This run uses the IHP SG13G2 PDK with a modified .lib file. The gates' delay, capacitance and power values were changed, so the results differ from those of the original IHP SG13G2. The other PDK files (.lef, .gds, wire RC) are unchanged.

<file path="config.mk">
export PLATFORM = ihp-sg13g2
export DESIGN_NAME = result_demux4_flat
export DESIGN_NICKNAME = d
export VERILOG_FILES = /design/src/rtl/ec_route_pkg.sv /design/src/rtl/result_demux4_if.sv /design/src/rtl/result_fifo.sv /design/src/rtl/result_demux4.sv /design/src/flat_wrapper.sv
export SDC_FILE = /design/constraint.sdc
export NUM_CORES = 1
export LEC_CHECK = 0
export BUFFER_PORTS_ARGS = -buffer_cell sg13g2_buf_4
export CORE_UTILIZATION = 26
export CTS_CLUSTER_DIAMETER = 50
export DETAILED_ROUTE_END_ITERATION = 10
export LIB_FILES = /design/modified/sg13g2_stdcell_typ_1p20V_25C.lib
export REMOVE_ABC_BUFFERS = 1
export SYNTH_ARGS = -nofsm -noshare
export SYNTH_HDL_FRONTEND = slang
export SYNTH_SLANG_ARGS = --single-unit
</file>
<file path="constraint.sdc">
create_clock -name clk -period 1.1 [get_ports clk]
set_clock_uncertainty 0.05 [all_clocks]
set_input_delay 0.11 -clock clk [delete_from_list [all_inputs] [get_ports clk]]
set_output_delay 0.11 -clock clk [all_outputs]
set_load 0.05 [all_outputs]
</file>
<file path="src/rtl/ec_route_pkg.sv">
// rtl/ec_route_pkg.sv - shared constants, types and helpers for result routing
//   DATA_W      : result width in bits
//   NUM_DEST    : number of write-back destinations
//   SEL_W       : destination index width
//   dest_mask_t : one bit per destination
//   sel_to_mask : index/broadcast request -> destination mask
package ec_route_pkg;

    localparam int DATA_W   = 256;
    localparam int NUM_DEST = 4;
    localparam int SEL_W    = 2;

    typedef logic [NUM_DEST-1:0] dest_mask_t;

    // Broadcast targets every destination; otherwise a one-hot of the index.
    function automatic dest_mask_t sel_to_mask(input logic [SEL_W-1:0] sel, input logic bcast);
        dest_mask_t m;
        if (bcast) begin
            m = '1;
        end else begin
            m = dest_mask_t'(1) << sel;
        end
        return m;
    endfunction

endpackage

</file>
<file path="src/rtl/result_demux4_if.sv">
// rtl/result_demux4_if.sv - producer and destination handshake bundle for result_demux4
//   in_valid/in_ready/in_data/in_select/in_bcast : producer side
//   out_valid/out_ready (per destination), out_data (shared) : destination side
//   occupancy : entries currently buffered
//   slave  modport : the distributor
//   master modport : the environment driving it
interface result_demux4_if #(
    parameter int DATA_W = ec_route_pkg::DATA_W,
    parameter int DEPTH  = 2
);
    localparam int OCC_W = $clog2(DEPTH + 1);

    logic                            in_valid;
    logic                            in_ready;
    logic [DATA_W-1:0]               in_data;
    logic [ec_route_pkg::SEL_W-1:0]  in_select;
    logic                            in_bcast;
    ec_route_pkg::dest_mask_t        out_valid;
    ec_route_pkg::dest_mask_t        out_ready;
    logic [DATA_W-1:0]               out_data;
    logic [OCC_W-1:0]                occupancy;

    modport slave (
        input  in_valid, in_data, in_select, in_bcast, out_ready,
        output in_ready, out_valid, out_data, occupancy
    );

    modport master (
        output in_valid, in_data, in_select, in_bcast, out_ready,
        input  in_ready, out_valid, out_data, occupancy
    );

endinterface

</file>
<file path="src/rtl/result_fifo.sv">
// rtl/result_fifo.sv - DEPTH-entry FIFO of {data, destination mask}
//   clk, reset_n            : clock, async active-low reset
//   push, push_data/mask    : write an entry (caller guarantees !full)
//   pop                     : retire the head (caller guarantees !empty)
//   head_data, head_mask    : entry at the read pointer
//   occupancy, full, empty  : fill state derived from the entry counter
module result_fifo #(
    parameter int DATA_W = 256,
    parameter int DEPTH  = 2,
    parameter int OCC_W  = $clog2(DEPTH + 1)
) (
    input  logic                     clk,
    input  logic                     reset_n,
    input  logic                     push,
    input  logic [DATA_W-1:0]        push_data,
    input  ec_route_pkg::dest_mask_t push_mask,
    input  logic                     pop,
    output logic [DATA_W-1:0]        head_data,
    output ec_route_pkg::dest_mask_t head_mask,
    output logic [OCC_W-1:0]         occupancy,
    output logic                     full,
    output logic                     empty
);

    localparam int PTR_W = $clog2(DEPTH);

    logic [DATA_W-1:0]        mem_data [DEPTH];
    ec_route_pkg::dest_mask_t mem_mask [DEPTH];
    logic [PTR_W-1:0]         wr_ptr;
    logic [PTR_W-1:0]         rd_ptr;
    logic [OCC_W-1:0]         count;

    assign full      = (count == OCC_W'(DEPTH));
    assign empty     = (count == '0);
    assign occupancy = count;
    assign head_data = mem_data[rd_ptr];
    assign head_mask = mem_mask[rd_ptr];

    // Storage carries no reset: contents are only observed while count != 0.
    always_ff @(posedge clk) begin
        if (push) begin
            mem_data[wr_ptr] <= push_data;
            mem_mask[wr_ptr] <= push_mask;
        end
    end

    // DEPTH is a power of two, so pointers wrap by natural overflow.
    always_ff @(posedge clk or negedge reset_n) begin
        if (!reset_n) begin
            wr_ptr <= '0;
            rd_ptr <= '0;
            count  <= '0;
        end else begin
            if (push) begin
                wr_ptr <= wr_ptr + PTR_W'(1);
            end
            if (pop) begin
                rd_ptr <= rd_ptr + PTR_W'(1);
            end
            if (push && !pop) begin
                count <= count + OCC_W'(1);
            end else if (pop && !push) begin
                count <= count - OCC_W'(1);
            end
        end
    end

endmodule

</file>
<file path="src/rtl/result_demux4.sv">
// rtl/result_demux4.sv - buffered unicast/broadcast write-back distributor
//   clk     : single clock, rising edge
//   reset_n : asynchronous active-low reset
//   bus     : result_demux4_if.slave (producer push, per-destination
//             valid/ready, shared out_data, occupancy)
module result_demux4
    import ec_route_pkg::dest_mask_t;
    import ec_route_pkg::sel_to_mask;
#(
    parameter int DATA_W = 256,
    parameter int DEPTH  = 2
) (
    input  logic            clk,
    input  logic            reset_n,
    result_demux4_if.slave  bus
);

    localparam int OCC_W = $clog2(DEPTH + 1);

    logic [DATA_W-1:0] head_data;
    dest_mask_t        head_mask;
    dest_mask_t        ack_done;
    dest_mask_t        accepted;
    logic [OCC_W-1:0]  occupancy;
    logic              full;
    logic              empty;
    logic              push;
    logic              pop;

    assign push = bus.in_valid && !full;

    // Destinations that already took the head are masked off so a broadcast
    // entry is delivered exactly once to each.
    assign bus.out_valid = empty ? '0 : (head_mask & ~ack_done);
    assign bus.out_data  = empty ? '0 : head_data;
    assign accepted      = bus.out_valid & bus.out_ready;

    // ack_done only ever holds bits of head_mask, so equality means every
    // targeted destination has now taken the entry.
    assign pop = !empty && ((ack_done | accepted) == head_mask);

    assign bus.in_ready  = !full;
    assign bus.occupancy = occupancy;

    result_fifo #(
        .DATA_W (DATA_W),
        .DEPTH  (DEPTH),
        .OCC_W  (OCC_W)
    ) u_fifo (
        .clk       (clk),
        .reset_n   (reset_n),
        .push      (push),
        .push_data (bus.in_data),
        .push_mask (sel_to_mask(bus.in_select, bus.in_bcast)),
        .pop       (pop),
        .head_data (head_data),
        .head_mask (head_mask),
        .occupancy (occupancy),
        .full      (full),
        .empty     (empty)
    );

    always_ff @(posedge clk or negedge reset_n) begin
        if (!reset_n) begin
            ack_done <= '0;
        end else if (pop) begin
            ack_done <= '0;
        end else begin
            ack_done <= ack_done | accepted;
        end
    end

endmodule

</file>
<file path="src/flat_wrapper.sv">
// flat-port wrapper written by rule: the top's interface ports become plain ports
module result_demux4_flat import ec_route_pkg::dest_mask_t; import ec_route_pkg::sel_to_mask;
#(
    parameter int DATA_W = 256,
    parameter int DEPTH  = 2
)
  (clk, reset_n, bus_in_valid, bus_in_data, bus_in_select, bus_in_bcast, bus_out_ready, bus_in_ready, bus_out_valid, bus_out_data, bus_occupancy);
  result_demux4_if #(.DATA_W(DATA_W), .DEPTH(DEPTH)) bus_i ();
  input  logic clk;
  input  logic reset_n;
  input wire logic [$bits(bus_i.in_valid)-1:0] bus_in_valid;
  input wire logic [$bits(bus_i.in_data)-1:0] bus_in_data;
  input wire logic [$bits(bus_i.in_select)-1:0] bus_in_select;
  input wire logic [$bits(bus_i.in_bcast)-1:0] bus_in_bcast;
  input wire logic [$bits(bus_i.out_ready)-1:0] bus_out_ready;
  output wire logic [$bits(bus_i.in_ready)-1:0] bus_in_ready;
  output wire logic [$bits(bus_i.out_valid)-1:0] bus_out_valid;
  output wire logic [$bits(bus_i.out_data)-1:0] bus_out_data;
  output wire logic [$bits(bus_i.occupancy)-1:0] bus_occupancy;
  assign bus_i.in_valid = bus_in_valid;
  assign bus_i.in_data = bus_in_data;
  assign bus_i.in_select = bus_in_select;
  assign bus_i.in_bcast = bus_in_bcast;
  assign bus_i.out_ready = bus_out_ready;
  assign bus_in_ready = bus_i.in_ready;
  assign bus_out_valid = bus_i.out_valid;
  assign bus_out_data = bus_i.out_data;
  assign bus_occupancy = bus_i.occupancy;
  result_demux4 #(.DATA_W(DATA_W), .DEPTH(DEPTH)) u_core (.clk(clk), .reset_n(reset_n), .bus(bus_i));
endmodule
</file>
<file path="ihp-sg13g2_excerpts/config.mk">
# Excerpt of ihp-sg13g2/config.mk
# The design's config.mk overrides what is set with ?=.
export DONT_USE_CELLS += \
sg13g2_lgcp_1 \
sg13g2_sighold \
sg13g2_slgcp_1 \
sg13g2_dfrbp_2
export MIN_ROUTING_LAYER    ?= Metal2
export MAX_ROUTING_LAYER    ?= Metal5
</file>
<file path="ihp-sg13g2_excerpts/tech.lef">
# Excerpt of ihp-sg13g2/lef/sg13g2_tech.lef
LAYER Metal1
  TYPE ROUTING ;
  DIRECTION HORIZONTAL ;
  PITCH 0.42 ;
  WIDTH 0.16 ;
END Metal1
LAYER Metal2
  TYPE ROUTING ;
  DIRECTION VERTICAL ;
  PITCH 0.48 ;
  WIDTH 0.20 ;
END Metal2
LAYER Metal3
  TYPE ROUTING ;
  DIRECTION HORIZONTAL ;
  PITCH 0.42 ;
  WIDTH 0.20 ;
END Metal3
LAYER Metal4
  TYPE ROUTING ;
  DIRECTION VERTICAL ;
  PITCH 0.48 ;
  WIDTH 0.20 ;
END Metal4
LAYER Metal5
  TYPE ROUTING ;
  DIRECTION HORIZONTAL ;
  PITCH 0.42 ;
  WIDTH 0.20 ;
END Metal5
# Excerpt of ihp-sg13g2/lef/sg13g2_stdcell.lef
SITE CoreSite
  CLASS CORE ;
  SIZE 0.48 BY 3.78 ;
END CoreSite
</file>
<file path="ihp-sg13g2_excerpts/setRC.tcl">
# Excerpt of ihp-sg13g2/setRC.tcl
# kohm/um and pF/um, for estimates until the routed wires are extracted.
set_layer_rc -layer Metal2 -resistance 2.53519E-03 -capacitance 1.69121E-04
set_layer_rc -layer Metal3 -resistance 1.54329E-03 -capacitance 1.82832E-04
set_layer_rc -layer Metal4 -resistance 6.31424E-04 -capacitance 1.66454E-04
set_layer_rc -layer Metal5 -resistance 6.84051E-04 -capacitance 8.57431E-05
set_wire_rc -signal -resistance 2.07259E-03 -capacitance 1.73072E-04
set_wire_rc -clock -resistance 2.48603E-03 -capacitance 1.44812E-04
</file>
<file path="ihp-sg13g2_excerpts/modified/cells.lib">
/* modified .lib: these are not the original PDK's values */
/* An excerpt, not the whole library; the values are the modified ones that the flow read. Cells:
   for some kinds of gate, the type with the most instances after synthesis of run 1. Some cells of
   the worst setup path after layout of run 1 are included. Delay tables are given for some arcs of
   that path, cut to the rows and columns near its slews and loads. The other tables are samples,
   cut to their first index points. Other cells, attributes and tables are omitted. */
/* /design/modified/sg13g2_stdcell_typ_1p20V_25C.lib (modified) */
library (sg13g2_stdcell_typ_1p20V_25C) {
  delay_model : table_lookup;
  capacitive_load_unit (1,pf);
  leakage_power_unit : "1pW";
  time_unit : "1ns";
  voltage_unit : "1V";
  nom_voltage : 1.2;
  power_lut_template (POWER_7x7ds1) {
    variable_1 : input_transition_time;
    variable_2 : total_output_net_capacitance;
  }
  lu_table_template (TIMING_DELAY_7x7ds1) {
    variable_1 : input_net_transition;
    variable_2 : total_output_net_capacitance;
  }
  power_lut_template (passive_POWER_7x1ds1) {
    variable_1 : input_transition_time;
  }
  cell (sg13g2_a21oi_1) {
    area : 9.072;
    cell_leakage_power : 215.217;
    pin (Y) {
      direction : "output";
      function : "!((A1*A2)+B1)";
      timing () {
        related_pin : "A1";
        timing_sense : negative_unate;
        timing_type : combinational;
        cell_rise (TIMING_DELAY_7x7ds1) {
          index_1 ("0.0186, 0.0966, 0.174");
          index_2 ("0.001, 0.0234, 0.039");
          values ( \
            "0.0436265, 0.166194, 0.249924", \
            "0.0675625, 0.196381, 0.280506", \
            "0.080665, 0.22176, 0.306956" \
          );
        }
      }
      internal_power () {
        related_pin : "B1";
        rise_power (POWER_7x7ds1) {
          index_1 ("0.0186, 0.0966");
          index_2 ("0.001, 0.0234");
          values ( \
            "0.00171973, 0.00206285", \
            "0.00167415, 0.00187201" \
          );
        }
      }
    }
    pin (A1) {
      direction : "input";
      capacitance : 0.00388796;
    }
    pin (A2) {
      direction : "input";
      capacitance : 0.00393384;
    }
    pin (B1) {
      direction : "input";
      capacitance : 0.00371299;
    }
  }
  cell (sg13g2_and2_1) {
    area : 9.072;
    cell_leakage_power : 209.167;
    pin (X) {
      direction : "output";
      function : "(A*B)";
      timing () {
        related_pin : "A";
        timing_sense : positive_unate;
        timing_type : combinational;
        cell_rise (TIMING_DELAY_7x7ds1) {
          index_1 ("0.0186, 0.0966, 0.174");
          index_2 ("0.001, 0.0234, 0.039");
          values ( \
            "0.0424304, 0.0864525, 0.114422", \
            "0.0630318, 0.107677, 0.135598", \
            "0.076551, 0.121725, 0.149791" \
          );
        }
      }
    }
    pin (A) {
      direction : "input";
      capacitance : 0.00226288;
    }
    pin (B) {
      direction : "input";
      capacitance : 0.00225715;
    }
  }
  cell (sg13g2_buf_2) {
    area : 9.072;
    cell_leakage_power : 186.991;
    pin (X) {
      direction : "output";
      function : "A";
    }
    pin (A) {
      direction : "input";
      capacitance : 0.00356219;
    }
  }
  cell (sg13g2_buf_4) {
    area : 14.5152;
    pin (X) {
      direction : "output";
      function : "A";
      timing () {
        related_pin : "A";
        timing_sense : positive_unate;
        timing_type : combinational;
        cell_rise (TIMING_DELAY_7x7ds1) {
          index_1 ("0.0186, 0.0966");
          index_2 ("0.001, 0.0936");
          values ( \
            "0.0581074, 0.120107", \
            "0.0923008, 0.15527" \
          );
        }
      }
    }
    pin (A) {
      direction : "input";
      capacitance : 0.00503492;
    }
  }
  cell (sg13g2_dfrbpq_1) {
    area : 48.9888;
    cell_leakage_power : 1051.66;
    pin (Q) {
      direction : "output";
      function : "IQ";
    }
    pin (CLK) {
      direction : "input";
      capacitance : 0.00254811;
      internal_power () {
        rise_power (passive_POWER_7x1ds1) {
          index_1 ("0.0186, 0.0966, 0.174");
          values ( \
            "0.0134771, 0.0130058, 0.013038" \
          );
        }
      }
    }
    pin (D) {
      direction : "input";
      capacitance : 0.00130605;
    }
    pin (RESET_B) {
      direction : "input";
      capacitance : 0.00467973;
    }
    ff (IQ,IQN) {
      clear : "RESET_B'";
      clocked_on : "CLK";
      next_state : "D";
    }
  }
  cell (sg13g2_dfrbpq_2) {
    area : 50.8032;
    pin (Q) {
      direction : "output";
      function : "IQ";
      timing () {
        related_pin : "CLK";
        timing_sense : non_unate;
        timing_type : rising_edge;
        cell_rise (TIMING_DELAY_7x7ds1) {
          index_1 ("0.0186, 0.0966");
          index_2 ("0.001, 0.0468");
          values ( \
            "0.0820647, 0.11723", \
            "0.100464, 0.135625" \
          );
        }
      }
    }
    pin (CLK) {
      direction : "input";
      capacitance : 0.00255674;
    }
    pin (D) {
      direction : "input";
      capacitance : 0.00130942;
    }
    pin (RESET_B) {
      direction : "input";
      capacitance : 0.00472026;
    }
    ff (IQ,IQN) {
      clear : "RESET_B'";
      clocked_on : "CLK";
      next_state : "D";
    }
  }
  cell (sg13g2_inv_1) {
    area : 5.4432;
    cell_leakage_power : 63.6332;
    pin (Y) {
      direction : "output";
      function : "!(A)";
      timing () {
        related_pin : "A";
        timing_sense : negative_unate;
        timing_type : combinational;
        cell_rise (TIMING_DELAY_7x7ds1) {
          index_1 ("0.0186, 0.0966");
          index_2 ("0.001, 0.0234, 0.039");
          values ( \
            "0.010488, 0.0432974, 0.0653499", \
            "0.020315, 0.0649633, 0.0878944" \
          );
        }
      }
    }
    pin (A) {
      direction : "input";
      capacitance : 0.00272408;
    }
  }
  cell (sg13g2_mux2_1) {
    area : 18.144;
    cell_leakage_power : 374.435;
    pin (X) {
      direction : "output";
      function : "(!S*A0)+(S*A1)";
      timing () {
        related_pin : "A0";
        timing_sense : positive_unate;
        timing_type : combinational;
        cell_rise (TIMING_DELAY_7x7ds1) {
          index_1 ("0.0186, 0.0966, 0.174");
          index_2 ("0.001, 0.0234");
          values ( \
            "0.0427694, 0.0810001", \
            "0.0619949, 0.100406", \
            "0.0750777, 0.113972" \
          );
        }
      }
      internal_power () {
        related_pin : "S";
        rise_power (POWER_7x7ds1) {
          index_1 ("0.0186, 0.0966, 0.174");
          index_2 ("0.001, 0.0234, 0.039");
          values ( \
            "0.00771525, 0.00803876, 0.00806214", \
            "0.00763762, 0.00794472, 0.00799436", \
            "0.0076111, 0.00785802, 0.00791038" \
          );
        }
      }
    }
    pin (A0) {
      direction : "input";
      capacitance : 0.0030308;
    }
    pin (A1) {
      direction : "input";
      capacitance : 0.00314422;
    }
    pin (S) {
      direction : "input";
      capacitance : 0.00550484;
    }
  }
  cell (sg13g2_nand2_1) {
    area : 7.2576;
    cell_leakage_power : 100.745;
    pin (Y) {
      direction : "output";
      function : "!(A*B)";
      timing () {
        related_pin : "A";
        timing_sense : negative_unate;
        timing_type : combinational;
        cell_fall (TIMING_DELAY_7x7ds1) {
          index_1 ("0.0186, 0.0966");
          index_2 ("0.001, 0.0234");
          values ( \
            "0.0186926, 0.076968", \
            "0.0328173, 0.102671" \
          );
        }
      }
    }
    pin (A) {
      direction : "input";
      capacitance : 0.00328996;
    }
    pin (B) {
      direction : "input";
      capacitance : 0.00339506;
    }
  }
  cell (sg13g2_nor2_1) {
    area : 7.2576;
    cell_leakage_power : 120.239;
    pin (Y) {
      direction : "output";
      function : "!(A+B)";
      timing () {
        related_pin : "A";
        timing_sense : negative_unate;
        timing_type : combinational;
        cell_rise (TIMING_DELAY_7x7ds1) {
          index_1 ("0.0186, 0.0966, 0.174");
          index_2 ("0.001, 0.0234, 0.039");
          values ( \
            "0.0302025, 0.1245, 0.189141", \
            "0.0472396, 0.146909, 0.211767", \
            "0.056497, 0.166461, 0.232147" \
          );
        }
      }
    }
    pin (A) {
      direction : "input";
      capacitance : 0.00307109;
    }
    pin (B) {
      direction : "input";
      capacitance : 0.00294825;
    }
  }
  cell (sg13g2_o21ai_1) {
    area : 9.072;
    cell_leakage_power : 206.423;
    pin (Y) {
      direction : "output";
      function : "!((A1+A2)*B1)";
      timing () {
        related_pin : "A1";
        timing_sense : negative_unate;
        timing_type : combinational;
        cell_rise (TIMING_DELAY_7x7ds1) {
          index_1 ("0.0186, 0.0966");
          index_2 ("0.001, 0.0234, 0.039");
          values ( \
            "0.051468, 0.172193, 0.254858", \
            "0.0734182, 0.197145, 0.280027" \
          );
        }
      }
    }
    pin (A1) {
      direction : "input";
      capacitance : 0.00397843;
    }
    pin (A2) {
      direction : "input";
      capacitance : 0.00394191;
    }
    pin (B1) {
      direction : "input";
      capacitance : 0.00378736;
    }
  }
  cell (sg13g2_or2_1) {
    area : 9.072;
    cell_leakage_power : 143.619;
    pin (X) {
      direction : "output";
      function : "(A+B)";
      timing () {
        related_pin : "A";
        timing_sense : positive_unate;
        timing_type : combinational;
        cell_rise (TIMING_DELAY_7x7ds1) {
          index_1 ("0.0186, 0.0966");
          index_2 ("0.001, 0.0234, 0.039");
          values ( \
            "0.0310017, 0.0672876, 0.0911757", \
            "0.0514417, 0.0880154, 0.111933" \
          );
        }
      }
    }
    pin (A) {
      direction : "input";
      capacitance : 0.00303656;
    }
    pin (B) {
      direction : "input";
      capacitance : 0.00282546;
    }
  }
  cell (sg13g2_tiehi) {
    area : 7.2576;
    cell_leakage_power : 103.358;
    pin (L_HI) {
      direction : "output";
      function : "1";
    }
  }
  cell (sg13g2_xnor2_1) {
    area : 14.5152;
    cell_leakage_power : 253.197;
    pin (Y) {
      direction : "output";
      function : "!(A^B)";
      timing () {
        related_pin : "A";
        timing_sense : non_unate;
        timing_type : combinational;
        cell_rise (TIMING_DELAY_7x7ds1) {
          index_1 ("0.0186, 0.0966");
          index_2 ("0.001, 0.0234");
          values ( \
            "0.0375333, 0.128626", \
            "0.0565371, 0.150822" \
          );
        }
      }
    }
    pin (A) {
      direction : "input";
      capacitance : 0.0069148;
    }
    pin (B) {
      direction : "input";
      capacitance : 0.00625862;
    }
  }
}
</file>
(results with the modified .lib)
# --- After elaboration in Yosys (flattened, before gate mapping) ---
# Memories as Yosys holds them, arrays and structs flattened.
# Cells that the tools add are included.
totals:
  memories: 2
  in_bits: 266
  out_inout_bits: 263
  reg_bits: 8
  ramBits: 520
  wordCells: 35
mem_list:
  columns: ["name", "words", "width", "rd", "rd_ports_with_merged_regs", "wr", "line", "text"]
  rows:
  - ["u_core.u_fifo.mem_data", 2, 256, 1, 0, 1, "result_fifo.sv:27", "logic [DATA_W-1:0] mem_data [DEPTH];"]
  - ["u_core.u_fifo.mem_mask", 2, 4, 1, 0, 1, "result_fifo.sv:28", "ec_route_pkg::dest_mask_t mem_mask [DEPTH];"]
op_classes:
  n_eq_ne: 2
  reduce_logical: 10
  muxes: 8
  addsub: 4
  shift: 1
  n_bitwise: 4
ops:
  columns: ["operator", "count"]
  rows:
  - ["$mux 256", 1]
  - ["$mux 4", 3]
  - ["$and 4x4->4", 2]
  - ["$eq 4x4->1", 1]
  - ["$logic_and 1x1->1", 4]
  - ["$logic_not 1->1", 4]
  - ["$mux 2", 2]
  - ["$not 4->4", 1]
  - ["$or 4x4->4", 1]
  - ["$shl 1x2->4 const A", 1]
  - ["$add 1x1->1 const B", 2]
  - ["$add 2x1->2 const B", 1]
  - ["$eq 2x2->1 const B", 1]
  - ["$logic_not 2->1", 1]
  - ["$mux 1", 2]
  - ["$reduce_bool 2->1", 1]
  - ["$sub 2x1->2 const B", 1]

# --- Logic depth before layout (Yosys ltp) ---
# Gate-level depths: netlist of run 1.
logic_depth:
  word_depth: 10
  mapped_depth: 9
  depth_no_buf: 5

# --- Cells and area by module ---
# From an unflattened synthesis of run 1, not the netlist that was laid out.
unflattened:
  cells_unflattened: 1735
  hier_area_um2: 44942.6
by_module_without_submodules:
  columns: ["module", "cells_each", "seq_area_each_um2", "instances", "area_per_inst_um2"]
  rows:
  - ["result_fifo", 1405, 25670.1, 1, 41791.0]
  - ["result_demux4", 330, 196.0, 1, 3151.6]

# --- Worst setup path after synthesis of run 1 ---
# No wires, ideal clock.
synth_timing:
  path_kind: "flip-flop to output port"
  startpoint: "register u_core.u_fifo.count[1], in the netlist u_core.u_fifo.occupancy[1]"
  endpoint: "output bus_out_data[220]"
  path_stages_with_launch: 7
  arrival_time_ns: 0.881
  t_required_ns: 0.940
  path_slack_ns: 0.059
  path_buffers: 4
  cell_sequence: "dfrbpq_1 > buf_4 > nor2_1 > buf_2 > buf_2 > buf_2 > a21oi_1"
synth_between:
  elab_chain_cells: 2
synth_rtl:
  columns: ["item", "line", "text"]
  rows:
  - ["from (decl)", "result_fifo.sv:31", "logic [OCC_W-1:0] count;"]
  - ["from (signal assigned)", "result_fifo.sv:61", "count <= count + OCC_W'(1);"]
  - ["from (signal assigned)", "result_fifo.sv:63", "count <= count - OCC_W'(1);"]
  - ["$logic_not 2->1", "result_fifo.sv:34", "assign empty = (count == '0);"]
  - ["$mux 256", "result_demux4.sv:35", "assign bus.out_data = empty ? '0 : head_data;"]
  - ["to (decl)", "flat_wrapper.sv:18", "output wire logic [$bits(bus_i.out_data)-1:0] bus_out_data;"]
# No other way between the ends.

# --- Final worst setup path of run 1 ---
layout_timing:
  startpoint: "register u_core.u_fifo.rd_ptr"
  endpoint: "output bus_out_data[220]"
layout_between:
  elab_chain_cells: 2
layout_rtl:
  columns: ["item", "line", "text"]
  rows:
  - ["from (decl)", "result_fifo.sv:30", "logic [PTR_W-1:0] rd_ptr;"]
  - ["from (signal assigned)", "result_fifo.sv:58", "rd_ptr <= rd_ptr + PTR_W'(1);"]
  - ["$mem_v2 2x256", null, null]
  - ["$mux 256", "result_demux4.sv:35", null]
# No other way between the ends.

# --- The excerpt's cells in the synthesized netlist of run 1 ---
synth_cell_usage:
  columns: ["lib_cell", "count", "area_um2"]
  rows:
  - ["dfrbpq_1", 528, 25866.1]
  - ["mux2_1", 519, 9416.7]
  - ["a21oi_1", 268, 2431.3]
  - ["nand2_1", 262, 1901.5]
  - ["buf_2", 54, 489.9]
  - ["nor2_1", 16, 116.1]
  - ["buf_4", 9, 130.6]
  - ["o21ai_1", 5, 45.4]
  - ["and2_1", 4, 36.3]
  - ["inv_1", 3, 16.3]
  - ["xnor2_1", 2, 29.0]
  - ["or2_1", 1, 9.1]
  - ["tiehi", 1, 7.3]
  - ["types not in the excerpt (10)", 357, 3777.6]
  - ["total", 2029, 44273.2]

# --- Slew, load and delay along the final worst setup path of run 1 ---
# Extracted parasitics: loads include the wires, and delays are computed at the effective capacitance, not at the whole load.
layout_path_start:
  path_kind: "flip-flop to output port"
  launch_clk_at_ns: 0.3115
layout_path_arcs:
  columns: ["lib_cell", "arc", "edges", "input_wire_delay_ns", "input_transition_ns", "load_pF", "cell_delay_ns", "t_out_ns"]
  rows:
  - ["dfrbpq_2", "CLK->Q", "rise->rise", 0.0000, 0.0197, 0.0374, 0.1101, 0.4216]
  - ["buf_8", "A->X", "rise->rise", 0.0001, 0.0422, 0.1105, 0.0846, 0.5063]
  - ["buf_1", "A->X", "rise->rise", 0.0024, 0.0562, 0.0334, 0.1306, 0.6394]
  - ["buf_2", "A->X", "rise->rise", 0.0003, 0.1161, 0.0438, 0.1360, 0.7757]
  - ["nand2_1", "A->Y", "rise->fall", 0.0008, 0.0812, 0.0093, 0.0549, 0.8314]
  - ["a21oi_1", "A1->Y", "fall->rise", 0.0001, 0.0444, 0.0088, 0.0950, 0.9266]
  - ["buf_4", "A->X", "rise->rise", 0.0001, 0.0900, 0.0537, 0.1247, 1.0514]
layout_capture:
  arrival_time_ns: 1.0521
  t_required_ns: 0.9400
  path_slack_ns: -0.1121

(results with the modified .lib)
==> run_results.csv, run 1 <==
group,metric,value,unit
floorplan,ios,529,
drt,drt-initial-drc-count,833,
run,maxCapViolCount,0,
worst_setup_path,path_buf_inv,4,
run_status,status,"finished, violations left",
worst_setup_path,start_kind,"flip-flop",
sta,fin_crit_sh,110,%
clock_network,ctsRootBufferMaster,"buf_16",
worst_setup_path,slowest_stage,"buf_2",
floorplan,row_count,108,
layout,area_growth,67.5,%
clock_network,clockBufferDepth,3,
worst_setup_path,crit_cells,6,
drt,ant_nets,0,
placement,gp_congestion,0.588,
floorplan,start_util,26.3,%
sta,hold_viol_final,0,
global_route,grt_pass1_wl,162,mm
sta,finalMaxSlewViolations,0,
clock_network,cts_buffers,113,
clock_network,cts_tree,"done",
synth,syn_inst,2029,
power,power.density,1770,mW/mm2
global_route,grt_use_metal4,0.0807,%
drt,routed_wl,111,mm
drt,vias,18900,
global_route,grt_max_degree,17,
sta,worst_pin_slew,0.231,ns
drt,remaining_drc_errors,0,
floorplan,taps,0,
global_route,use_metal3,11.1,%
synth,yosys_warnings,1,
synth,syn_area,0.0443,mm2
drt,vias_per_cell,5.12,
power,cellLeakagePower,11500,nW
sta,grt_setup_unrepaired,"yes",
global_route,overflow,0,
worst_setup_path,crit_family,"buffers and inverters",
layout,multi_input_area,0.0180,mm2
worst_setup_path,r2r_slack,-0.08,ns
synth,yosysTopAreaCellShare,58.4,%
global_route,grt_antenna_before_repair,0,
worst_setup_path,rr_worst_depth,12,
power,design_power_total,132,mW
synth,synthFlopType,"dfrbpq_1",
clock_network,h-tree-depth,4,
worst_setup_path,crit_path_max_fanout,8,
run_status,violations,"fanout limit, setup timing",
worst_setup_path,cp-end-kind,"primary output",
drt,dr.pass1.iters,4,
synth,avgSynthCellArea,21.8,um2
worst_setup_path,path_cells,"buf_8, buf_1, buf_2, nand2_1, a21oi_1, buf_4",
floorplan,core,0.168,mm2
floorplan,fp.dieH,448,um
global_route,grt_util_metal2,17.1,%
synth,synthTopCellsByArea,"dfrbpq_1 (58%), mux2_1 (21%), a21oi_1 (5.5%)",
worst_setup_path,reg2reg_to,"u_core.u_fifo.rd_ptr",
synth,synth.most_common_cell,"dfrbpq_1",
layout,nFillCells,9262,
sta,setup_ws,-0.112,ns
worst_setup_path,cp_data_required_time,0.94,ns
global_route,grt_usage,6.94,%
placement,portBuffers,528,
drt,wl_per_cell,30.0,um
layout,ff_latch_area,0.0259,mm2
clock_network,cts_num_sinks,528,
clock_network,clk_pin_slew,0.02,ns
sta,finalSetupViolations,182,
layout,final_core_util,44.1,%
global_route,grt_pass1_vias,20800,
synth,ys_seq_elements,528,
synth,yosys-top-cells-count,"dfrbpq_1 (528), mux2_1 (519), a21oi_1 (268)",
min_path,hp-class,"reg -> reg",
worst_setup_path,worstPathArrival,1.05,ns
worst_setup_path,crit_type,"reg -> out",
floorplan,die_w,448,um
sta,drv_fanout,1,
synth,ys_seq_area_share,58.4,%
clock_network,clk_latency,0.31,ns
worst_setup_path,cp-startpoint,"u_core.u_fifo.rd_ptr",
power,ir_drop,46300,uV
sta,relSlewSlack,90.8,%
worst_setup_path,slowest_delay,0.14,ns
global_route,busiest_layer,"Metal2",
placement,pre_cts_ws,-0.0911,ns
sta,period_minus_slack,1.21,ns
layout,nets,3881,
synth,ys_types,23,
worst_setup_path,endpoint,"bus_out_data[220]",
worst_setup_path,r2r-start,"u_core.u_fifo.rd_ptr",
sta,max_freq,825,MHz
synth,yosysTopAreaCell,"dfrbpq_1",
layout,drive_gt1_share,33.0,%
floorplan,die_area,0.200,mm2
placement,dp_hpwl,81.4,mm
[state kept, by name, summed over array words and instances (netlist names)]
register and cells:
u_core.u_fifo.wr_ptr 1, u_core.u_fifo.rd_ptr 1, u_core.u_fifo.mem_mask 8, u_core.u_fifo.mem_data 512
u_core.u_fifo.occupancy 2, u_core.ack_done 4
[cell families after synthesis]
logic type | share of synthesized area (%)
AO/OA/AOI/OAI | 5.68
XOR/XNOR | 0.131
buffers and inverters | 4.36
flip-flops | 58.4
multiplexers | 21.3
other | 0.0164
AND/OR/NAND/NOR | 10.1
[report_power, final]
group / internal (mW) / switching (mW)
combinational: 27.6 / 31.4
clock: 12.6 / 8.13
sequential: 48.1 / 3.79
total: 88.3 / 43.3
[worst min-delay path by stage]
| stage | startpoint | end | slack, ns | cells past startpoint |
|---|---|---|---|---|
| final | u_core.u_fifo.mem_mask[1][3] | u_core.u_fifo.mem_mask[1][3] | 0.1 | 2 |
| after global routing | bus_in_data[224] | u_core.u_fifo.mem_data[1][224] | 0.04 | 3 |
| after CTS | bus_in_data[165] | u_core.u_fifo.mem_data[1][165] | 0.05 | 3 |
| after detailed placement | u_core.u_fifo.mem_mask[1][3] | u_core.u_fifo.mem_mask[1][3] | 0.1 | 2 |
| after global placement | u_core.u_fifo.mem_mask[1][2] | u_core.u_fifo.mem_mask[1][2] | 0.09 | 2 |
| after floorplan | u_core.u_fifo.mem_mask[1][0] | u_core.u_fifo.mem_mask[1][0] | 0.09 | 2 |
[worst register-to-register path: cells and delay by family, from the launching register on]
family / cells / stage delay, ns
DFF: 1 / 0.11
buffers and inverters: 7 / 0.44
muxes: 2 / 0.17
xor gates and xnor gates: 1 / 0.12
and+or+nand+nor: 2 / 0.24
[layout by cell type, fill, tap and decap left out, drive strengths merged]
cell type / n
a21o: 3
a21oi: 268
and2: 4
antennanp: 1
buf: 958
dfrbpq: 528
dlygate4sd3: 267
inv: 69
mux2: 519
nand2: 262
nand2b: 257
nand3: 2
nand3b: 2
nand4: 2
nor2: 16
nor4: 1
o21ai: 5
or2: 1
tiehi: 520
xnor2: 2
xor2: 2
[final cells by class]
cell class	count	share of cell area, %
flip-flops and latches	528	34.9
repair buffers	1103	27.8
multi-input cells	1346	24.2
clock buffers	122	7.20
tie cells	520	5.09
clock inverters	66	0.766
inverters	3	0.0220
diodes	1	0.00734
[per-layer routing]
metal	wire (um)	up-vias
Metal4	1220	2
Metal2	61900	8633
Metal5	6	-
Metal1	-	10100
Metal3	47500	176
[through the flow]
stage	std cells	hold WS (ns)	area, um2	TNS [ns]
floorplan	2397	0.0882	46100	-4073.78
global placement	3194	0.0926	56700	0
detailed placement	3197	0.0964	56700	-1.37
CTS	3661	0.0463	71500	-39.71
global route	3688	0.0439	74100	-64.83
finish	3689	0.0984	74200	-6.40
[timing repair]
action                                  4_1_cts  5_1_grt
endpoints found under the setup margin      260      530
endpoints found under the hold margin       535        0
gates resized for setup                     607      272
hold buffers                                267        0
pin swaps                                    99       89
setup buffers                                11       37
Note: power is estimated with default switching activity, not from simulation.
==> inputs of run 2 (changes only) <==
- ABC_AREA: default -> 1
(results with the modified .lib)
==> run 2 against run 1 <==
Net effect: utilization shrank 3.0 points; total power increased by 0.24%; critical path type unchanged; routed wire length grew 10%; sequential cell count did not move; die area rose by 8.6%; combinational power grew 4.2%; worst hold slack is essentially flat; the flow still finishes with violations (fanout limit, setup timing); sequential share of layout area is 0.63 points lower; synthesized cell count is 55% higher; cell count increased by 32%; largest power group unchanged; critical path depth grew 2.
==> run_results.csv, run 2 <==
group,metric,value,unit
run_status,status,"finished, violations left",
run_status,violations,"fanout limit, setup timing",
sta,drv_fanout,1,
floorplan,ios,529,
placement,portBuffers,528,
floorplan,row_count,113,
clock_network,clk_pin_slew,0.02,ns
synth,syn_area,0.0484,mm2
clock_network,clk_latency,0.30,ns
layout,diodes,0,
floorplan,die_w,467,um
floorplan,die_area,0.218,mm2
placement,pre_cts_ws,-0.0320,ns
sta,period_minus_slack,1.15,ns
sta,fin_crit_sh,104,%
power,cellLeakagePower,12900,nW
drt,route.layer.metal2.wl,66.7,mm
floorplan,core,0.184,mm2
clock_network,h-tree-depth,4,
global_route,grt_antenna_before_repair,2,
drt,remaining_drc_errors,0,
floorplan,fp.dieH,467,um
drt,vias_per_cell,4.96,
worst_setup_path,slowest_delay,0.11,ns
synth,avgSynthCellArea,15.4,um2
layout,mostFrequentLayoutCells,"nand2_1 (533), o21ai_1 (527), dfrbpq_1 (525)",
drt,wl_metal3,53.5,mm
layout,drive_gt1_share,21.7,%
global_route,grt_max_degree,17,
layout,multi_input_area,0.0161,mm2
sta,hold_viol_final,0,
global_route,grt_pass1_wl,179,mm
global_route,overflow,0,
drt,wl_metal4,1.78,mm
synth,ys_seq_area_share,53.4,%
sta,relSlewSlack,93.4,%
sta,worst_pin_slew,0.167,ns
power,ir_drop,39300,uV
floorplan,taps,0,
synth,ys_types,22,
drt,wl_per_cell,25.2,um
drt,drt-initial-drc-count,1063,
power,power.density,1750,mW/mm2
sta,max_freq,873,MHz
layout,largest_register_ff_count,512,
drt,ant_nets,0,
layout,final_common_cell,"nand2_1",
drt,routed_wl,122,mm
global_route,grt_pass1_vias,25100,
drt,dr.pass1.iters,5,
synth,ys_seq_elements,528,
sta,setup_ws,-0.0456,ns
worst_setup_path,slowest_stage,"dfrbpq_2",
layout,nFillCells,11000,
run,maxCapViolCount,0,
global_route,grt_usage,7.01,%
clock_network,cts_tree,"done",
synth,yosysTopAreaCell,"dfrbpq_1",
worst_setup_path,cp_data_required_time,0.94,ns
clock_network,clockBufferDepth,3,
sta,grt_setup_unrepaired,"yes",
layout,ff_latch_area,0.0259,mm2
worst_setup_path,crit_type,"reg -> out",
placement,gp_congestion,0.571,
clock_network,cts_buffers,113,
worst_setup_path,path_cells,"buf_8, buf_16, buf_8, buf_2, nand2b_1, nand3_1, inv_1, buf_4",
synth,yosysTopAreaCellShare,53.4,%
worst_setup_path,cp-end-kind,"primary output",
synth,syn_inst,3143,
layout,top_register,"u_core.u_fifo.mem_data",
sta,finalMaxSlewViolations,0,
clock_network,cts_num_sinks,528,
worst_setup_path,critPathMostFrequentCell,"buf_8",
layout,area_growth,56.0,%
synth,synthFlopType,"dfrbpq_1",
min_path,hp-class,"reg -> reg",
sta,finalSetupViolations,20,
synth,yosys_warnings,1,
layout,final_area,0.0755,mm2
placement,dp_hpwl,90.0,mm
drt,vias,24100,
worst_setup_path,start_kind,"flip-flop",
worst_setup_path,worstPathArrival,0.99,ns
placement,dpl_cell_area,0.0597,mm2
synth,yosys-top-cells-count,"inv_1 (536), nand2_1 (534), dfrbpq_1 (528)",
synth,synthTopCellsByArea,"dfrbpq_1 (53%), o21ai_1 (9.9%), nand2b_1 (9.6%)",
clock_network,ctsRootBufferMaster,"buf_16",
floorplan,start_util,26.3,%
layout,largest_registers,"u_core.u_fifo.mem_data: 512 flops, u_core.u_fifo.mem_mask: 8 flops, u_core.ack_done: 4 flops",
layout,nets,5042,
worst_setup_path,crit_path_max_fanout,8,
synth,synth.most_common_cell,"inv_1",
==> run 2: cell types whose count changed in the layout (fill, tap and decap cells not counted), moves of 100 or more <==
cell | previous run | this run
mux2_1 | 517 | 2
o21ai_1 | 5 | 527
buf_1 | 77 | 177
nand2b_1 | 242 | 510
a21oi_2 | 243 | 0
nand3_1 | 2 | 272
inv_1 | 20 | 463
inv_2 | 16 | 122
nand2_1 | 245 | 533
==> run 2: path summary, 6_finish.rpt <==
path | start | end | slack, ns | cells after the start
min | u_core.u_fifo.mem_data[1][250] | u_core.u_fifo.mem_data[1][250] | 0.1 | 2
min reg2reg | u_core.u_fifo.mem_data[1][250] | u_core.u_fifo.mem_data[1][250] | 0.1 | 2
max reg2reg | u_core.u_fifo.rd_ptr | u_core.ack_done[3] | 0 | 13
max in group asynchronous | reset_n | u_core.u_fifo.wr_ptr | 0.73 | 2
max | u_core.u_fifo.rd_ptr | bus_out_data[119] | -0.05 | 8
min in group asynchronous | reset_n | u_core.ack_done[3] | 0.25 | 2
==> run 2: area by class of cell <==
class	count	share of cell area (%)
clock buffer	121	7.04
sequential	528	34.3
tie	520	5.00
multi-input combinational	1869	21.3
clock inverter	70	0.721
timing repair buffer	1204	27.6
inverter	540	4.15
==> run 2: critical path: cells and delay by family (launching register included) <==
kind	cells	cell delay [ns]
flops	1	0.11
simple gates	2	0.11
buf+inv	6	0.45
==> run 2: timing repair <==
action / CTS / global route
hold endpoints to repair: 535 / 0
gates resized for setup: 441 / 237
setup endpoints to repair: 265 / 279
hold buffers: 268 / 0
gates cloned: 0 / 0
setup buffers: 21 / 24
pin swaps: 113 / 66
==> run 2: routing by layer <==
layer	track usage [%]	share of wire, %	vias to the layer above
Metal4	0.0458	1.5	4
Metal1	-	-	13000
Metal3	11.4	44	293
Metal2	17.0	55	10800
Metal5	0	0.023	-
==> run 2: kinds of logic after synthesis <==
logic type / Yosys count / share of synthesized area (%)
other cells: 1 / 0.0150
compound gates: 528 / 9.90
mux: 2 / 0.0750
buf+inv: 745 / 13.4
flops: 528 / 53.4
simple gates: 1338 / 23.2
xor+xnor: 1 / 0.0300
==> run 2: power by group <==
group          switching (mW)  internal [mW]
Combinational            34.3           27.2
Sequential               2.95           47.0
Clock                    8.02           12.5
==> run 2: stage by stage <==
stage	cells	total power, mW	hold slack (ns)	TNS [ns]	utilization [%]
2_1_floorplan	3457	78.3	0.0900	-1472.94	-
3_3_place_gp	4345	98.2	0.0937	0	32.4
3_5_place_dp	4351	98.7	0.0965	-0.143	32.4
4_1_cts	4831	128	0.0380	-28.61	40.0
5_1_grt	4852	138	0.0674	-41.71	41.0
6_report	4852	132	0.0980	-0.237	41.0
==> inputs of run 3 (changes only) <==
- CELL_PAD_IN_SITES_DETAIL_PLACEMENT: default -> 1
- CELL_PAD_IN_SITES_GLOBAL_PLACEMENT: default -> 1
- CTS_BUF_LIST: default -> sg13g2_buf_2 sg13g2_buf_4 sg13g2_buf_8
- PLACE_DENSITY_LB_ADDON: default -> 0.1
(results with the modified .lib)
==> run 3 against run 2 <==
Net effect: the run still ends with fanout limit, setup timing unresolved; utilization is essentially flat; fmax shrank 3.5%; register-to-register slack gained 0.07 ns; setup slack lost 0.041 ns; non-clock buffer count grew 3; sequential power is essentially flat; combinational power grew 2%; sequential cell count is the same; global-route usage grew 0.49 points.
==> run_results.csv, run 3 (synthesis gave the netlist of run 2 again) <==
group,metric,value,unit
sta,relSlewSlack,92.1,%
power,design_power_total,130,mW
floorplan,die_area,0.218,mm2
worst_setup_path,worstPathArrival,1.03,ns
worst_setup_path,crit_path_max_fanout,8,
placement,dpl_cell_area,0.0596,mm2
power,switchingPower,44.9,mW
global_route,busiest_layer,"Metal2",
sta,period_minus_slack,1.19,ns
layout,finalNonFillerCells,4914,
sta,setup_ws,-0.0869,ns
worst_setup_path,start_kind,"flip-flop",
floorplan,core,0.184,mm2
clock_network,h-tree-depth,5,
sta,holdWs,0.0976,ns
placement,portBuffers,528,
clock_network,cts_num_sinks,528,
layout,largest_register_ff_count,512,
placement,gp_congestion,0.536,
drt,routed_wl,128,mm
layout,nets,5098,
floorplan,fp.dieH,467,um
floorplan,ios,529,
global_route,grt_pass1_vias,26700,
clock_network,clk_pin_slew,0.02,ns
power,ir_drop,75400,uV
global_route,use_metal3,13.2,%
floorplan,row_count,113,
layout,multi_input_area,0.0161,mm2
clock_network,cts_buffers,166,
clock_network,clk_latency,0.38,ns
power,power.density,1720,mW/mm2
sta,drv_fanout,1,
sta,finalMaxSlewViolations,0,
global_route,grt_usage,7.51,%
global_route,grt_pass1_wl,190,mm
power,p_comb_share,48.3,%
layout,mostFrequentLayoutCells,"nand2_1 (534), o21ai_1 (527), dfrbpq_1 (525)",
layout,final_common_cell,"nand2_1",
power,cellLeakagePower,12100,nW
sta,hold_viol_final,0,
global_route,overflow,0,
worst_setup_path,cp_data_required_time,0.94,ns
worst_setup_path,critPathMostFrequentCell,"buf_4",
worst_setup_path,slowest_delay,0.15,ns
worst_setup_path,path_cells,"buf_16, buf_4, buf_4, nand2b_1, nand3_1, inv_1, buf_8",
floorplan,taps,0,
sta,fin_tns_setup,-7.81,ns
placement,pre_cts_ws,0.00997,ns
clock_network,ctsRootBufferMaster,"buf_8",
sta,max_freq,843,MHz
placement,dp_hpwl,100,mm
sta,finalSetupViolations,238,
worst_setup_path,slowest_stage,"dfrbpq_2",
sta,fin_crit_sh,108,%
run_status,status,"finished, violations left",
layout,final_core_util,41.0,%
power,p_clk_share,13.3,%
drt,vias,23500,
worst_setup_path,crit_type,"reg -> out",
power,internal_power,85.2,mW
drt,dr.pass1.iters,4,
layout,largest_registers,"u_core.u_fifo.mem_data: 512 flops, u_core.u_fifo.mem_mask: 8 flops, u_core.ack_done: 4 flops",
drt,vias_per_cell,4.78,
layout,top_register,"u_core.u_fifo.mem_data",
drt,ant_nets,0,
global_route,grt_antenna_before_repair,0,
layout,final_area,0.0754,mm2
global_route,grt_max_degree,17,
drt,remaining_drc_errors,0,
run,maxCapViolCount,0,
layout,drive_gt1_share,22.5,%
global_route,grt_use_metal4,0,%
global_route,grt_util_metal2,17.1,%
sta,grt_setup_unrepaired,"yes",
clock_network,clockBufferDepth,4,
min_path,hp-class,"reg -> reg",
drt,drt-initial-drc-count,648,
worst_setup_path,cp-end-kind,"primary output",
floorplan,start_util,26.3,%
run_status,violations,"fanout limit, setup timing",
drt,wl_per_cell,26.0,um
layout,diodes,0,
power,seqPwrFrac,38.4,%
worst_setup_path,crit_family,"buffers and inverters",
layout,nFillCells,12600,
sta,worst_pin_slew,0.197,ns
layout,area_growth,55.8,%
layout,ff_latch_area,0.0259,mm2
power,switching_share,34.5,%
placement,dpl.cell_count,4350,
clock_network,cts_tree,"done",
floorplan,die_w,467,um
worst_setup_path,path_buf_inv,5,
## run 3: worst min-delay path, delay by kind of cell (launching register included)
family	cells	cell delay, ns
AO/OA/AOI/OAI	1	0.03
flip-flops	1	0.08
AND/OR/NAND/NOR	1	0.02
## run 3: timing repair
action	in CTS	in global routing
setup buffers	15	36
pin swaps	50	159
endpoints found under the hold margin	536	0
endpoints found under the setup margin	260	264
resized for setup	342	411
hold buffers	267	0
## run 3: final timing paths
kind	start	to	slack, ns	cells after the start
min in group asynchronous	reset_n	u_core.ack_done[1]	0.17	2
max	u_core.u_fifo.rd_ptr	bus_out_data[76]	-0.09	7
max reg2reg	u_core.u_fifo.occupancy[0]	u_core.u_fifo.mem_data[0][201]	0.07	12
min reg2reg	u_core.u_fifo.mem_data[0][221]	u_core.u_fifo.mem_data[0][221]	0.1	2
min	u_core.u_fifo.mem_data[0][221]	u_core.u_fifo.mem_data[0][221]	0.1	2
max in group asynchronous	reset_n	u_core.u_fifo.occupancy[1]	0.81	2
## run 3: power groups by stage
stage	clock network, mW	registers, mW	logic (mW)
final	17.3	49.9	62.9
after detailed placement	0	50.2	49.3
after CTS	17.6	50.0	55.8
after floorplan	0	50.1	28.2
after global routing	18.7	50.7	67.7
after global placement	0	50.2	49.2
## run 3: layer usage
| layer | wire (um) | up-vias |
|---|---|---|
| Metal5 | 0 | - |
| Metal4 | 373 | 0 |
| Metal3 | 59200 | 45 |
| Metal2 | 68300 | 10400 |
| Metal1 | - | 13100 |
## run 3: area by class of cell
type	instances	area share, %
flip-flops and latches	528	34.3
tie cells	520	5.00
clock inverters	72	0.770
clock buffers	178	5.57
repair buffers	1207	28.9
inverters	540	4.19
multi-input cells	1869	21.3
